--- config.mk ---
export PLATFORM = ihp-sg13g2
export DESIGN_NAME = hazard_ctrl
export DESIGN_NICKNAME = d
export VERILOG_FILES = /design/src/rtl/hazard_pkg.sv /design/src/rtl/hazard_scoreboard.sv /design/src/rtl/hazard_ctrl.sv
export SDC_FILE = /design/constraint.sdc
export NUM_CORES = 1
export LEC_CHECK = 0
export BUFFER_PORTS_ARGS = -buffer_cell sg13g2_buf_1
export CAP_MARGIN = 40
export CORE_AREA = 18 18 81 84
export CTS_CLUSTER_SIZE = 8
export DETAILED_ROUTE_END_ITERATION = 6
export DIE_AREA = 0 0 99 102
export GPL_TIMING_DRIVEN = 1
export PLACE_DENSITY = 0.68
export RECOVER_POWER = 100
export SETUP_SLACK_MARGIN = 0.15
export SLEW_MARGIN = 20
export SYNTH_ARGS = -nofsm -noshare
export SYNTH_HDL_FRONTEND = slang
export SYNTH_SLANG_ARGS = --single-unit
--- constraint.sdc ---
create_clock -name clk -period 1.4 [get_ports clk]
set_clock_uncertainty 0.1 [all_clocks]
set_input_delay 0.28 -clock clk [delete_from_list [all_inputs] [get_ports clk]]
set_output_delay 0.28 -clock clk [all_outputs]
set_load 0.005 [all_outputs]
--- src/rtl/hazard_pkg.sv ---
// hazard_pkg: shared encodings for the ID-stage hazard controller.
// Latency: n/a (types, constants and a pure function only).
// Backpressure: n/a. Optional statistics in hazard_ctrl are enabled by macro HAZ_STATS_EN.
package hazard_pkg;

  // Operand source selects carried into ID/EX with the instruction
  localparam logic [1:0] FWD_RF    = 2'b00;  // register file (write-before-read covers WB)
  localparam logic [1:0] FWD_EXMEM = 2'b01;  // ALU result sitting in EX/MEM
  localparam logic [1:0] FWD_MEMWB = 2'b10;  // result sitting in MEM/WB

  // Load-use stall FSM
  typedef enum logic {
    ST_RUN   = 1'b0,
    ST_STALL = 1'b1
  } state_t;

  // Operand forwarding priority: the youngest producer (EX) wins over MEM.
  function automatic logic [1:0] fwd_sel(input logic use_src,
                                         input logic ex_hit,
                                         input logic mem_hit);
    logic [1:0] sel;
    sel = FWD_RF;
    if (use_src) begin
      if (ex_hit) begin
        sel = FWD_EXMEM;
      end else if (mem_hit) begin
        sel = FWD_MEMWB;
      end
    end
    return sel;
  endfunction

endpackage

--- src/rtl/hazard_scoreboard.sv ---
// hazard_scoreboard: tracks {dest, wen, load} of the instructions in EX, MEM and WB.
// Latency: entries advance one stage per clock; match outputs are combinational.
// Backpressure: a bubble (pass=0) shifts an all-zero entry into EX so it never matches.
module hazard_scoreboard
  import hazard_pkg::*;
#(
  parameter int REG_AW = 5
) (
  input  logic              clk,
  input  logic              rst,
  input  logic              pass,
  input  logic [REG_AW-1:0] id_dest,
  input  logic              id_w_enable,
  input  logic              id_is_load,
  input  logic [REG_AW-1:0] id_rs,
  input  logic [REG_AW-1:0] id_rt,
  output logic              ex_match_rs,
  output logic              ex_match_rt,
  output logic              mem_match_rs,
  output logic              mem_match_rt,
  output logic              ex_is_load
);

  logic [REG_AW-1:0] ex_dest_q, ex_dest_d;
  logic              ex_wen_q, ex_wen_d;
  logic              ex_load_q, ex_load_d;
  logic [REG_AW-1:0] mem_dest_q, mem_dest_d;
  logic              mem_wen_q, mem_wen_d;
  logic              mem_load_q, mem_load_d;
  logic [REG_AW-1:0] wb_dest_q, wb_dest_d;
  logic              wb_wen_q, wb_wen_d;
  logic              wb_load_q, wb_load_d;

  // Next entries: EX takes the ID instruction or a zeroed bubble, older stages shift
  always_comb begin
    ex_dest_d  = pass ? id_dest : '0;
    ex_wen_d   = pass & id_w_enable;
    ex_load_d  = pass & id_is_load;
    mem_dest_d = ex_dest_q;
    mem_wen_d  = ex_wen_q;
    mem_load_d = ex_load_q;
    wb_dest_d  = mem_dest_q;
    wb_wen_d   = mem_wen_q;
    wb_load_d  = mem_load_q;
  end

  // Stage registers, cleared to "nothing in flight" on reset
  always_ff @(posedge clk) begin
    if (rst) begin
      ex_dest_q  <= '0;
      ex_wen_q   <= 1'b0;
      ex_load_q  <= 1'b0;
      mem_dest_q <= '0;
      mem_wen_q  <= 1'b0;
      mem_load_q <= 1'b0;
      wb_dest_q  <= '0;
      wb_wen_q   <= 1'b0;
      wb_load_q  <= 1'b0;
    end else begin
      ex_dest_q  <= ex_dest_d;
      ex_wen_q   <= ex_wen_d;
      ex_load_q  <= ex_load_d;
      mem_dest_q <= mem_dest_d;
      mem_wen_q  <= mem_wen_d;
      mem_load_q <= mem_load_d;
      wb_dest_q  <= wb_dest_d;
      wb_wen_q   <= wb_wen_d;
      wb_load_q  <= wb_load_d;
    end
  end

  // Register 0 is hard-wired, so it never counts as a match
  assign ex_match_rs  = ex_wen_q  && (ex_dest_q  == id_rs) && (id_rs != '0);
  assign ex_match_rt  = ex_wen_q  && (ex_dest_q  == id_rt) && (id_rt != '0);
  assign mem_match_rs = mem_wen_q && (mem_dest_q == id_rs) && (id_rs != '0);
  assign mem_match_rt = mem_wen_q && (mem_dest_q == id_rt) && (id_rt != '0);
  assign ex_is_load   = ex_load_q;

  // The regfile writes before it reads, so the WB entry (and the MEM load flag)
  // have no consumer here; they stay to keep the pipeline picture complete.
  logic wb_unused;
  assign wb_unused = ^{wb_dest_q, wb_wen_q, wb_load_q, mem_load_q};

endmodule

--- src/rtl/hazard_ctrl.sv ---
// hazard_ctrl: ID-stage load-use stall and forwarding control for the ID/EX bubble mux.
// Latency: all outputs combinational from scoreboard/FSM state and ID inputs (zero cycles).
// Backpressure: on load-use holds PC and IF/ID and bubbles ID/EX for LOAD_USE_STALLS cycles.
// Optional: define HAZ_STATS_EN to add saturating stall_count / fwd_count output ports.
module hazard_ctrl
  import hazard_pkg::*;
#(
  parameter int REG_AW          = 5,
  parameter int LOAD_USE_STALLS = 1
) (
  input  logic              clk,
  input  logic              rst,
  input  logic [REG_AW-1:0] id_rs,
  input  logic [REG_AW-1:0] id_rt,
  input  logic              id_uses_rs,
  input  logic              id_uses_rt,
  input  logic              id_is_store,
  input  logic [REG_AW-1:0] id_dest,
  input  logic              id_w_enable,
  input  logic              id_is_load,
  output logic              buble_mux_ctrl,
  output logic              pc_write,
  output logic              ifid_write,
  output logic [1:0]        fwd_ctrl_a,
  output logic [1:0]        fwd_ctrl_b,
  output logic              fwd_dm_ctrl
`ifdef HAZ_STATS_EN
  ,
  output logic [31:0]       stall_count,
  output logic [31:0]       fwd_count
`endif
);

  localparam int CNT_W = $clog2(LOAD_USE_STALLS) + 1;

  logic ex_match_rs, ex_match_rt, mem_match_rs, mem_match_rt, ex_is_load;
  logic load_use;

  state_t           state_q, state_d;
  logic [CNT_W-1:0] cnt_q, cnt_d;

  hazard_scoreboard #(
    .REG_AW(REG_AW)
  ) u_scoreboard (
    .clk          (clk),
    .rst          (rst),
    .pass         (buble_mux_ctrl),
    .id_dest      (id_dest),
    .id_w_enable  (id_w_enable),
    .id_is_load   (id_is_load),
    .id_rs        (id_rs),
    .id_rt        (id_rt),
    .ex_match_rs  (ex_match_rs),
    .ex_match_rt  (ex_match_rt),
    .mem_match_rs (mem_match_rs),
    .mem_match_rt (mem_match_rt),
    .ex_is_load   (ex_is_load)
  );

  // A load in EX feeding an ALU operand; store data is covered by fwd_dm_ctrl instead
  assign load_use = ex_is_load &
                    ((id_uses_rs & ex_match_rs) | (id_uses_rt & ex_match_rt));

  // FSM state and remaining-bubble counter
  always_ff @(posedge clk) begin
    if (rst) begin
      state_q <= ST_RUN;
      cnt_q   <= '0;
    end else begin
      state_q <= state_d;
      cnt_q   <= cnt_d;
    end
  end

  // Next state: the first bubble is issued from RUN, any extra ones from STALL
  always_comb begin
    state_d = state_q;
    cnt_d   = cnt_q;
    case (state_q)
      ST_RUN: begin
        if (load_use && (LOAD_USE_STALLS > 1)) begin
          state_d = ST_STALL;
          cnt_d   = CNT_W'(LOAD_USE_STALLS - 1);
        end
      end
      ST_STALL: begin
        cnt_d = cnt_q - CNT_W'(1);
        if (cnt_q == CNT_W'(1)) begin
          state_d = ST_RUN;
        end
      end
      default: begin
        state_d = ST_RUN;
        cnt_d   = '0;
      end
    endcase
  end

  // Outputs: pass/bubble and forwarding selects; reset forces a clean pass-through
  always_comb begin
    buble_mux_ctrl = 1'b1;
    fwd_ctrl_a     = FWD_RF;
    fwd_ctrl_b     = FWD_RF;
    fwd_dm_ctrl    = 1'b0;
    if (!rst) begin
      buble_mux_ctrl = (state_q == ST_RUN) && !load_use;
      fwd_ctrl_a     = fwd_sel(id_uses_rs, ex_match_rs, mem_match_rs);
      fwd_ctrl_b     = fwd_sel(id_uses_rt, ex_match_rt, mem_match_rt);
      fwd_dm_ctrl    = id_is_store & ex_is_load & ex_match_rt;
    end
  end

  // PC and IF/ID freeze exactly when ID/EX gets a bubble
  assign pc_write   = buble_mux_ctrl;
  assign ifid_write = buble_mux_ctrl;

`ifdef HAZ_STATS_EN
  logic [31:0] stall_count_q, stall_count_d;
  logic [31:0] fwd_count_q, fwd_count_d;

  // Saturating event counters: bubble cycles, and passing cycles that forward an operand
  always_comb begin
    stall_count_d = stall_count_q;
    fwd_count_d   = fwd_count_q;
    if (!buble_mux_ctrl && (stall_count_q != '1)) begin
      stall_count_d = stall_count_q + 32'd1;
    end
    if (buble_mux_ctrl && ((fwd_ctrl_a != FWD_RF) || (fwd_ctrl_b != FWD_RF)) &&
        (fwd_count_q != '1)) begin
      fwd_count_d = fwd_count_q + 32'd1;
    end
  end

  // Counter registers
  always_ff @(posedge clk) begin
    if (rst) begin
      stall_count_q <= '0;
      fwd_count_q   <= '0;
    end else begin
      stall_count_q <= stall_count_d;
      fwd_count_q   <= fwd_count_d;
    end
  end

  assign stall_count = stall_count_q;
  assign fwd_count   = fwd_count_q;
`endif

endmodule
# --- Word level (Yosys, flattened, before mapping) ---
# Index checks and enable logic that the tools add are counted.
classes:
  n_eq_ne: 4
  mul: 0
  magnitude_cmp: 0
  bitwise: 10
  shift: 0
  n_mux: 11
  add_sub_neg: 1
  div_mod_pow: 0
  reduce_logical: 14
ops:
  columns: ["operator", "n"]
  rows:
  - ["== test 5 bit", 4]
  - ["two-way mux 2 bit", 8]
  - ["nonzero test 5 bit", 2]
  - ["logical AND 1 bit", 9]
  - ["bitwise AND 1 bit", 7]
  - ["OR reduction 2 bit", 2]
  - ["two-way mux 1 bit", 3]
  - ["NOT 1 bit", 2]
  - ["zero test 1 bit", 1]
  - ["OR 1 bit", 1]
  - ["subtractor 1 bit (second input constant)", 1]
totals:
  memories: 0
  mem_bits_rw: 0
  rom_bits: 0
  ff_bits: 15
  latchBits: 0
  inputBits: 22
  out_inout_bits: 8

# --- Longest topological paths before layout ---
# Gate-level depths: netlist (run 1).
depth:
  ltp_word: 11
  ltp_mapped: 5
  mapped_depth_nobuf: 4

# --- Modules after synthesis ---
# From an unflattened synthesis (run 1), not the netlist that was laid out.
hier_totals:
  hier_cells: 82
  area_unflattened_um2: 1466.0
by_module_without_submodules:
  columns: ["module", "seq_area_each_um2", "cells_each", "area_per_inst_um2", "n_inst"]
  rows:
  - ["hazard_scoreboard", 636.9, 60, 1188.4, 1]
  - ["hazard_ctrl", 98.0, 22, 277.6, 1]

# --- Worst setup path after synthesis (run 1) ---
# Ideal clock, no wire load.
synth_path:
  path_type: "input to output"
  from: "input id_rs[2]"
  to: "output ifid_write"
  path_stages: 5
  arrival_ns: 1.072
  path_buffers: 1
  path_slack_ns: -0.052
  t_required_ns: 1.020
  path_cell_list: "xnor2_1 > nand4_1 > nor4_2 > o21ai_1 > buf_1"
synth_via:
  elab_chain_len: 9
  word_cells_on_any_way: 10
  cone_classes: "1 x eq/ne; 1 x mux; 3 x bitwise; 5 x reduce/logical"
synth_rtl:
  columns: ["item", "line", "rtl"]
  rows:
  - ["start, declared", "hazard_ctrl.sv:13", "input logic [REG_AW-1:0] id_rs,"]
  - ["== test 5 bit", "hazard_scoreboard.sv:73", "assign ex_match_rs = ex_wen_q && (ex_dest_q == id_rs) && (id_rs != '0);"]
  - ["logical AND 1 bit", "hazard_scoreboard.sv:73", null]
  - ["logical AND 1 bit (*)", "hazard_scoreboard.sv:73", null]
  - ["bitwise AND 1 bit (*)", "hazard_ctrl.sv:62", "((id_uses_rs & ex_match_rs) | (id_uses_rt & ex_match_rt));"]
  - ["OR 1 bit (*)", "hazard_ctrl.sv:62", null]
  - ["bitwise AND 1 bit (*)", "hazard_ctrl.sv:61", "assign load_use = ex_is_load &"]
  - ["zero test 1 bit (*)", "hazard_ctrl.sv:106", "buble_mux_ctrl = (state_q == ST_RUN) && !load_use;"]
  - ["logical AND 1 bit (*)", "hazard_ctrl.sv:106", null]
  - ["two-way mux 1 bit (*)", "hazard_ctrl.sv:105", "if (!rst) begin"]
  - ["end, declared", "hazard_ctrl.sv:23", "output logic ifid_write,"]
# Every way passes the cells marked *; elsewhere a longest branch is shown, timed or not.

# --- Final worst setup path (run 1) ---
layout_path:
  from: "register u_scoreboard.ex_dest_q[1]"
  to: "register u_scoreboard.ex_dest_q[1]"
layout_via:
  elab_chain_len: 11
  word_cells_on_any_way: 15
  cone_classes: "2 x eq/ne; 1 x mux; 5 x bitwise; 7 x reduce/logical"
layout_rtl:
  columns: ["item", "line", "rtl"]
  rows:
  - ["start, declared", "hazard_scoreboard.sv:24", "logic [REG_AW-1:0] ex_dest_q, ex_dest_d;"]
  - ["start signal, assigned", "hazard_scoreboard.sv:60", "ex_dest_q <= ex_dest_d;"]
  - ["== test 5 bit, on equally long branches", "hazard_scoreboard.sv:73, hazard_scoreboard.sv:74", null]
  - ["logical AND 1 bit, on equally long branches (2 in series)", "hazard_scoreboard.sv:73, hazard_scoreboard.sv:74", null]
  - ["bitwise AND 1 bit", "hazard_ctrl.sv:62", null]
  - ["OR 1 bit (*)", "hazard_ctrl.sv:62", null]
  - ["bitwise AND 1 bit (*)", "hazard_ctrl.sv:61", null]
  - ["zero test 1 bit (*)", "hazard_ctrl.sv:106", null]
  - ["logical AND 1 bit (*)", "hazard_ctrl.sv:106", null]
  - ["two-way mux 1 bit (*)", "hazard_ctrl.sv:105", null]
  - ["NOT 1 bit (no line) (*)", null, null]
  - ["OR reduction 2 bit (no line) (*)", null, null]
# Marked as above.
# A chain may end at the register's enable or synchronous reset.

==> results.py, run 1 <==
metrics = {
    "run_status": {
        "status": "complete, but fails checks",
        "violations": "negative setup slack",
    },
    "global_routing": {
        "grt.overflow.total": 0,
        "track_usage_pct": 5.30,
        "grt_pass1_wl_mm": 5.72,
        "antenna_found_initial": 0,
        "grt_start_max_net_pins": 8,
        "grt_pass1_vias": 884,
    },
    "synth": {
        "synthTopCellsByCount": "15 x dfrbpq_1, 13 x nor3_1, 12 x xnor2_1, 11 x nand2_1, 8 x xor2_1",
        "syn_area_per_cell_um2": 16.0,
        "synthSimpleGateAreaFrac_pct": 28.2,
        "ys_warn_count": 1,
        "ys_types": 21,
        "ys_seq_elements": 15,
        "synthMuxAreaShare_pct": 0,
        "ys.flop_type": "dfrbpq_1",
        "synth.most_common_cell": "dfrbpq_1",
        "mappedNetlistArea_um2": 1590,
        "syn_inst": 99,
        "synth_comb_area_leader": "simple AND/OR/NAND/NOR gates",
        "synth_xor_area_share_pct": 18.3,
        "synth_compound_area_share_pct": 2.86,
        "synth_top_area_share_pct": 46.3,
        "yosysTopAreaCell": "dfrbpq_1",
        "ys_seq_area_share_pct": 46.3,
        "synth_area_leaders": "dfrbpq_1 46%, xnor2_1 11%, nor3_1 7.4%, xor2_1 7.3%, nand2_1 5.0%",
    },
    "place": {
        "dp_cells": 153,
        "gp_congestion": 0.509,
        "port_buffers": 29,
        "dpl_cell_area_um2": 1980,
        "hpwl_mm": 2.77,
    },
    "timing": {
        "setup_violations": 13,
        "post-route-period-util_pct": 105,
        "rsz0062_at_grt": "yes",
        "min_period_ps": 1470,
        "drv_fanout": 0,
        "slew_headroom_pct": 89.4,
        "finalWorstSetupSlack_ps": -72.8,
        "hold_violations": 0,
        "drv_slew": 0,
        "max_clock_freq_mhz": 679,
        "tightest_slew_ps": 266,
    },
    "worst_setup_path": {
        "critical_path.startpoint_type": "register",
        "r2r_cells": 12,
        "cp.required_ps": 1350,
        "critPathArrivalTime_ps": 1430,
        "rrSetupSlack_ps": -70,
        "cp-end-kind": "register",
        "crit_start": "u_scoreboard.ex_dest_q[1]",
        "crit_type": "register to register",
        "critPathMaxFanout": 7,
        "r2r_start": "u_scoreboard.ex_dest_q[1]",
    },
    "die": {
        "rows": 17,
        "die_h_um": 102,
        "fp.dieW_um": 99,
        "core_area_um2": 4010,
        "tap_cells": 0,
        "die_area_um2": 10100,
        "ios": 30,
        "initial_core_util_pct": 39.6,
    },
    "detailed_routing": {
        "wl_per_cell_um": 21.0,
        "metal2_length_mm": 2.09,
        "avgViaCountPerCell": 4.89,
        "drc": 0,
        "drt_wl_total_mm": 3.60,
        "postRouteAntennaNets": 0,
        "wl_metal3_mm": 1.34,
        "drtIter0Drc": 57,
        "vias": 836,
        "wl_metal4_um": 155,
        "dr.pass1.iters": 4,
    },
    "finish": {
        "postLayoutCellArea_um2": 2370,
        "antennaDiodeCount": 0,
        "area_delta_synth_final_pct": 49.1,
        "final_nets": 194,
        "drive_gt1_share_pct": 25.1,
        "fillers": 220,
        "final_cells": 171,
    },
    "worst_hold_path": {
        "worstHoldPathCells": 3,
        "hp-class": "primary input to register",
        "holdCritStartpoint": "id_is_load",
    },
    "clock_tree": {
        "clockBufferDepth": 2,
        "clk_latency_ps": 180,
        "cts_buffers": 5,
        "htree_levels": 2,
        "root_buffer": "buf_2",
        "ctsHoldBuffers": 0,
        "path_clk_slew_ps": 50,
        "numClockSinks": 15,
        "cts_tree": "built",
    },
    "pwr": {
        "finalPower_mw": 0.895,
        "power_leakage_nw": 115,
        "power_density_nw_per_um2": 378,
        "peakVddDrop_uv": 2070,
    },
    "flow_run": {
        "drv_cap": 0,
    },
}
-- critical path, stage by stage, from the launching register on --
cell	delay, ps
dfrbpq_2	200
or2_1	100
a221oi_1	150
buf_2	130
buf_1	70
buf_1	70
buf_1	80
buf_1	70
buf_1	60
buf_1	60
buf_1	60
and2_2	170
nor3_2	50
-- final cells by class --
type,instances,area (um2),share of cell area [%]
flip-flops and latches,15,742,31.3
tie cells,15,109,4.60
repair buffers,56,532,22.5
clock buffers,5,45.4,1.92
clock inverters,1,5.44,0.230
multi-input cells,73,902,38.1
inverters,6,32.7,1.38
-- path summary, 6_finish.rpt --
kind	endpoint
worst max-delay path	u_scoreboard.ex_dest_q[1]
worst min-delay path	u_scoreboard.ex_is_load
worst max register to register	u_scoreboard.ex_dest_q[1]
worst min register to register	state_q
-- per-stage QoR --
step | utilization (%) | setup slack (ps) | TNS, ps | hold WS, ps
2_1_floorplan | - | -36.7 | -73.3 | 148
3_3_place_gp | 49.4 | -71.8 | -386 | 152
3_5_place_dp | 49.4 | -106 | -535 | 171
4_1_cts | 56.7 | -70.3 | -351 | 134
5_1_grt | 59.0 | -172 | -2020 | 130
6_report | 59.0 | -72.8 | -711 | 157
-- logic make-up after synthesis --
| logic type | Yosys count |
|---|---|
| compound gates | 4 |
| xor+xnor | 20 |
| buf+inv | 10 |
| flops | 15 |
| other cells | 1 |
| simple gates | 49 |
-- per-layer routing --
layer	GRT usage [%]	vias to the layer above	share of wire (%)
Metal1	-	473	-
Metal2	14.0	343	58
Metal4	0.752	2	4.3
Metal3	7.21	18	37
Metal5	0	-	0.44
-- flip-flops by register name, summed over array words and instances, names as in the netlist --
register / count
u_scoreboard.ex_dest_q: 5
u_scoreboard.ex_wen_q: 1
state_q: 1
u_scoreboard.mem_wen_q: 1
cnt_q: 1
u_scoreboard.mem_dest_q: 5
u_scoreboard.ex_is_load: 1
-- placed cells by master (no fill, tap or decap), types with 5 or more instances in the layout --
cell,Yosys,final
xor2_1,8,8
nor2b_1,5,5
nor4_2,1,5
xnor2_1,12,12
dfrbpq_1,15,11
nand2_1,11,10
buf_2,0,17
nor3_2,0,9
buf_1,4,39
inv_1,6,7
tiehi,1,15
-- where the power goes --
group | internal (mW) | switching, mW | total, mW
Combinational | 0.0685 | 0.0586 | 0.127
Sequential | 0.598 | 0.00898 | 0.607
Clock | 0.0724 | 0.0886 | 0.161
-- timing repair --
item                                   in CTS  in global routing
pin swaps                                  11                 17
setup buffers                              10                  2
gates resized for setup                    25                 17
endpoints found under the hold margin       0                  0
setup endpoints to repair                   8                 15
(Power assumes the default switching activity.)
==> inputs of run 2 (changes only) <==
Settings changed: CORE_AREA 18 18 81 84 to 18 18 87 90, DIE_AREA 0 0 99 102 to 0 0 105 108, PLACE_DENSITY 0.68 to unset.
==> results.py, run 2 (synthesis gave the netlist of run 1 again) <==
metrics = {
    "run_status": {
        "status": "complete, but fails checks",
        "violations": "negative setup slack",
    },
    "die": {
        "fp.dieW_um": 105,
        "initial_core_util_pct": 34.0,
        "ios": 30,
        "die_area_um2": 11300,
        "rows": 18,
        "core_area_um2": 4670,
        "die_h_um": 108,
        "tap_cells": 0,
    },
    "pwr": {
        "p_int_mw": 0.724,
        "swShare_pct": 18.4,
        "power_density_nw_per_um2": 388,
        "p_comb_share_pct": 12.4,
        "power_leakage_nw": 156,
        "p_clk_share_pct": 19.2,
        "finalPower_mw": 0.887,
        "peakVddDrop_uv": 3160,
        "p_sw_mw": 0.163,
        "seq_power_share_pct": 68.4,
    },
    "detailed_routing": {
        "wl_metal4_um": 89,
        "metal2_length_mm": 2.04,
        "drtIter0Drc": 20,
        "vias": 835,
        "drt_wl_total_mm": 3.64,
        "postRouteAntennaNets": 0,
        "avgViaCountPerCell": 4.88,
        "drc": 0,
        "wl_metal3_mm": 1.51,
        "wl_per_cell_um": 21.3,
        "dr.pass1.iters": 4,
    },
    "timing": {
        "post-route-period-util_pct": 104,
        "slew_headroom_pct": 89.7,
        "drv_slew": 0,
        "drv_fanout": 0,
        "max_clock_freq_mhz": 685,
        "finalWorstSetupSlack_ps": -59.3,
        "hold_violations": 0,
        "tightest_slew_ps": 258,
        "setup_violations": 8,
        "rsz0062_at_grt": "yes",
        "min_period_ps": 1460,
        "whs_ps": 157,
    },
    "worst_setup_path": {
        "slowest_stage": "dfrbpq_2",
        "critPathArrivalTime_ps": 1080,
        "cp.required_ps": 1020,
        "critical_path.startpoint_type": "register",
        "crit_type": "register to primary output",
        "cp_slowest_stage_delay_ps": 190,
        "cp-end-kind": "primary output",
        "timing.critical_path.cells": "buf_1 -> xor2_1 -> nor4_2 -> a21o_1 -> o21ai_1 -> buf_2",
        "critPathMaxFanout": 3,
    },
    "finish": {
        "area_delta_synth_final_pct": 44.0,
        "final_common_cell": "buf_1",
        "final_nets": 194,
        "antennaDiodeCount": 0,
        "reg_top3": "u_scoreboard.ex_dest_q: 5 flops, u_scoreboard.mem_dest_q: 5 flops",
        "postLayoutCellArea_um2": 2290,
        "finish.utilization_pct": 49.0,
        "most-common-layout-cells": "39 x buf_1, 21 x buf_2, 15 x tiehi",
        "drive_gt1_share_pct": 25.7,
    },
    "place": {
        "dpl_worst_slack_ps": -106,
        "port_buffers": 29,
        "hpwl_mm": 2.85,
        "gp_congestion": 0.473,
        "dpl_cell_area_um2": 2020,
    },
    "global_routing": {
        "grt_pass1_vias": 923,
        "antenna_found_initial": 0,
        "grt_start_max_net_pins": 8,
        "grt_pass1_wl_mm": 5.66,
        "grt.overflow.total": 0,
        "track_usage_pct": 4.63,
    },
    "flow_run": {
        "drv_cap": 0,
    },
    "clock_tree": {
        "root_buffer": "buf_2",
        "cts_tree": "built",
        "htree_levels": 2,
        "path_clk_slew_ps": 60,
        "numClockSinks": 15,
        "clockBufferDepth": 2,
        "ctsHoldBuffers": 0,
        "clk_latency_ps": 180,
        "cts_buffers": 5,
    },
    "worst_hold_path": {
        "hp-class": "primary input to register",
    },
}
==> run 2: changes by cell type in the layout (fill, tap and decap cells not counted), moves of 2 or more <==
cell,before,now
buf_8,4,1
nor3_1,4,2
nor4_2,5,3
nor3_2,9,11
buf_2,17,21
nor4_1,0,2
==> run 2: worst max-delay path, delay by kind of cell (launching register included) <==
| family | cells | cell delay, ps |
|---|---|---|
| simple gates | 1 | 170 |
| buf+inv | 2 | 170 |
| compound gates | 2 | 250 |
| flops | 1 | 190 |
| xor+xnor | 1 | 130 |
==> run 2: layer usage <==
| metal | up-vias | part of all wire (%) | track usage [%] |
|---|---|---|---|
| Metal1 | 469 | - | - |
| Metal2 | 348 | 56 | 12.0 |
| Metal3 | 18 | 41 | 7.03 |
| Metal4 | 0 | 2.4 | 0 |
| Metal5 | - | 0 | 0 |
==> run 2: stage by stage <==
stage | TNS [ps] | instances
after floorplan | -73.3 | 113
after global placement | -308 | 158
after detailed placement | -570 | 158
after CTS | -343 | 168
after global routing | -1050 | 171
final | -264 | 171
==> run 2: timing repair <==
action | CTS | global route
pin swaps | 13 | 14
gates resized for setup | 19 | 20
endpoints found under the setup margin | 8 | 15
setup buffers | 4 | 3
gates cloned | 0 | 0
==> run 2: power by group through the flow <==
stage / sequential [mW] / combinational, mW / clock (mW)
floorplan: 0.609 / 0.0493 / 0
global placement: 0.613 / 0.0870 / 0
detailed placement: 0.613 / 0.0902 / 0
CTS: 0.606 / 0.0979 / 0.179
global route: 0.607 / 0.122 / 0.196
finish: 0.607 / 0.110 / 0.171
==> run 2: path summary, 6_finish.rpt <==
| path | from | end | slack (ps) | cells past startpoint |
|---|---|---|---|---|
| worst max-delay path | u_scoreboard.ex_dest_q[3] | pc_write | -60 | 6 |
| worst min-delay path | id_dest[2] | u_scoreboard.ex_dest_q[2] | 160 | 3 |
| worst max register to register | u_scoreboard.ex_dest_q[1] | u_scoreboard.ex_dest_q[0] | 200 | 7 |
| worst min register to register | cnt_q | state_q | 170 | 1 |
==> run 2: area by class of cell <==
| class | instances | area, um2 |
|---|---|---|
| flip-flops and latches | 15 | 742 |
| repair buffers | 56 | 452 |
| multi-input cells | 73 | 900 |
| clock inverters | 1 | 5.44 |
| tie cells | 15 | 109 |
| inverters | 6 | 32.7 |
| clock buffers | 5 | 45.4 |
| fillers | 288 | 2380 |
==> inputs of run 3 (changes only) <==
Settings changed: CAP_MARGIN 40 to 20, TNS_END_PERCENT set to 10.
==> results.py, run 3 (synthesis gave the netlist of run 1 again) <==
metrics = {
    "detailed_routing": {
        "dr.pass1.iters": 4,
        "wl_per_cell_um": 20.7,
        "wl_metal3_mm": 1.55,
        "metal2_length_mm": 1.92,
        "avgViaCountPerCell": 4.89,
        "postRouteAntennaNets": 0,
        "drtIter0Drc": 46,
        "vias": 831,
        "drc": 0,
        "drt_wl_total_mm": 3.51,
        "wl_metal4_um": 42,
    },
    "worst_setup_path": {
        "critPathTopFamily": "buffers and inverters",
        "slowest_stage": "dfrbpq_2",
        "critPathMaxFanout": 3,
        "rrSetupSlack_ps": 200,
        "r2r_start": "u_scoreboard.ex_dest_q[2]",
        "r2r_cells": 7,
        "critical_path.startpoint_type": "register",
        "cp_slowest_stage_delay_ps": 210,
        "cp-end-kind": "primary output",
        "critPathArrivalTime_ps": 1110,
        "critPathBufInv": 4,
        "timing.critical_path.cells": "xnor2_1 -> nand4_1 -> buf_1 -> buf_1 -> buf_2 -> nor2_2 -> nor3_1 -> buf_2",
        "cp.required_ps": 1020,
        "r2r-end": "u_scoreboard.ex_dest_q[3]",
        "crit_type": "register to primary output",
    },
    "finish": {
        "final_cells": 170,
        "antennaDiodeCount": 0,
        "area_delta_synth_final_pct": 40.0,
        "reg_top3": "u_scoreboard.ex_dest_q: 5 flops, u_scoreboard.mem_dest_q: 5 flops",
        "fillers": 295,
        "final_nets": 193,
        "final_common_cell": "buf_1",
        "drive_gt1_share_pct": 17.6,
        "most-common-layout-cells": "46 x buf_1, 15 x tiehi, 13 x buf_2",
    },
    "place": {
        "dpl_worst_slack_ps": -106,
        "hpwl_mm": 2.85,
        "port_buffers": 29,
        "gp_congestion": 0.473,
        "dp_cells": 158,
    },
    "timing": {
        "finalWorstSetupSlack_ps": -85.7,
        "whs_ps": 138,
        "fin_tns_setup_ps": -455,
        "rsz0062_at_grt": "yes",
        "post-route-period-util_pct": 106,
        "max_clock_freq_mhz": 673,
        "slew_headroom_pct": 89.1,
        "hold_violations": 0,
        "drv_fanout": 0,
        "drv_slew": 0,
        "tightest_slew_ps": 273,
        "min_period_ps": 1490,
        "setup_violations": 8,
    },
    "die": {
        "ios": 30,
        "tap_cells": 0,
        "die_area_um2": 11300,
        "fp.dieW_um": 105,
        "core_area_um2": 4670,
        "initial_core_util_pct": 34.0,
        "die_h_um": 108,
        "rows": 18,
    },
    "pwr": {
        "peakVddDrop_uv": 3150,
        "power_leakage_nw": 158,
        "power_density_nw_per_um2": 395,
    },
    "clock_tree": {
        "ctsHoldBuffers": 0,
        "path_clk_slew_ps": 60,
        "root_buffer": "buf_2",
        "cts_buffers": 5,
        "cts_tree": "built",
        "clk_latency_ps": 180,
        "htree_levels": 2,
        "numClockSinks": 15,
        "clockBufferDepth": 2,
    },
    "flow_run": {
        "drv_cap": 0,
    },
    "global_routing": {
        "grt.overflow.total": 0,
        "grt_start_max_net_pins": 8,
        "antenna_found_initial": 0,
        "grt_pass1_vias": 906,
        "track_usage_pct": 4.56,
        "grt_pass1_wl_mm": 5.56,
    },
    "worst_hold_path": {
        "worstHoldPathCells": 3,
        "holdCritStartpoint": "id_dest[2]",
        "hp-class": "primary input to register",
        "hold_end": "u_scoreboard.ex_dest_q[2]",
    },
    "run_status": {
        "violations": "negative setup slack",
        "status": "complete, but fails checks",
    },
}
[run 3: metrics by stage]
stage / util, % / total power [mW] / instance area (um2)
2_1_floorplan: - / 0.659 / 1690
3_3_place_gp: 43.2 / 0.700 / 2020
3_5_place_dp: 43.2 / 0.703 / 2020
4_1_cts: 45.9 / 0.881 / 2140
5_1_grt: 47.6 / 0.916 / 2220
6_report: 47.6 / 0.877 / 2220
[run 3: repair_timing]
item,in CTS,in global routing
pin swaps,9,6
gates resized for setup,13,12
setup buffers,3,3
endpoints found under the setup margin,8,15
[run 3: final cells by class]
type | count | area [um2] | share of cell area, %
timing repair buffer | 55 | 430 | 19.3
sequential | 15 | 742 | 33.4
clock buffer | 5 | 45.4 | 2.04
inverter | 6 | 32.7 | 1.47
clock inverter | 1 | 5.44 | 0.245
tie | 15 | 109 | 4.90
multi-input combinational | 73 | 858 | 38.6
[run 3: worst min-delay path, stage by stage]
cell and delay [ps]:
buf_1 50, nand2_1 30, nor3_1 30
[run 3: where the power goes]
group / total, mW / switching, mW / internal, mW
combinational: 0.101 / 0.0530 / 0.0482
clock: 0.169 / 0.0964 / 0.0727
sequential: 0.607 / 0.00959 / 0.597
[run 3: routing by layer]
metal	GRT usage, %	share of wire (%)	vias up
Metal1	-	-	467
Metal2	11.7	55	354
Metal3	7.03	44	10
Metal4	0	1.2	0
Metal5	0	0	-
[run 3: worst max-delay path by stage]
stage | startpoint | end | slack, ps | depth (start not counted)
final | u_scoreboard.ex_dest_q[2] | fwd_ctrl_a[1] | -90 | 8
after floorplan | id_rs[3] | ifid_write | -40 | 5
after CTS | u_scoreboard.ex_dest_q[2] | ifid_write | -70 | 5
after global placement | id_rs[3] | buble_mux_ctrl | -70 | 6
after detailed placement | id_rt[2] | pc_write | -110 | 6
after global routing | u_scoreboard.ex_dest_q[3] | pc_write | -180 | 6
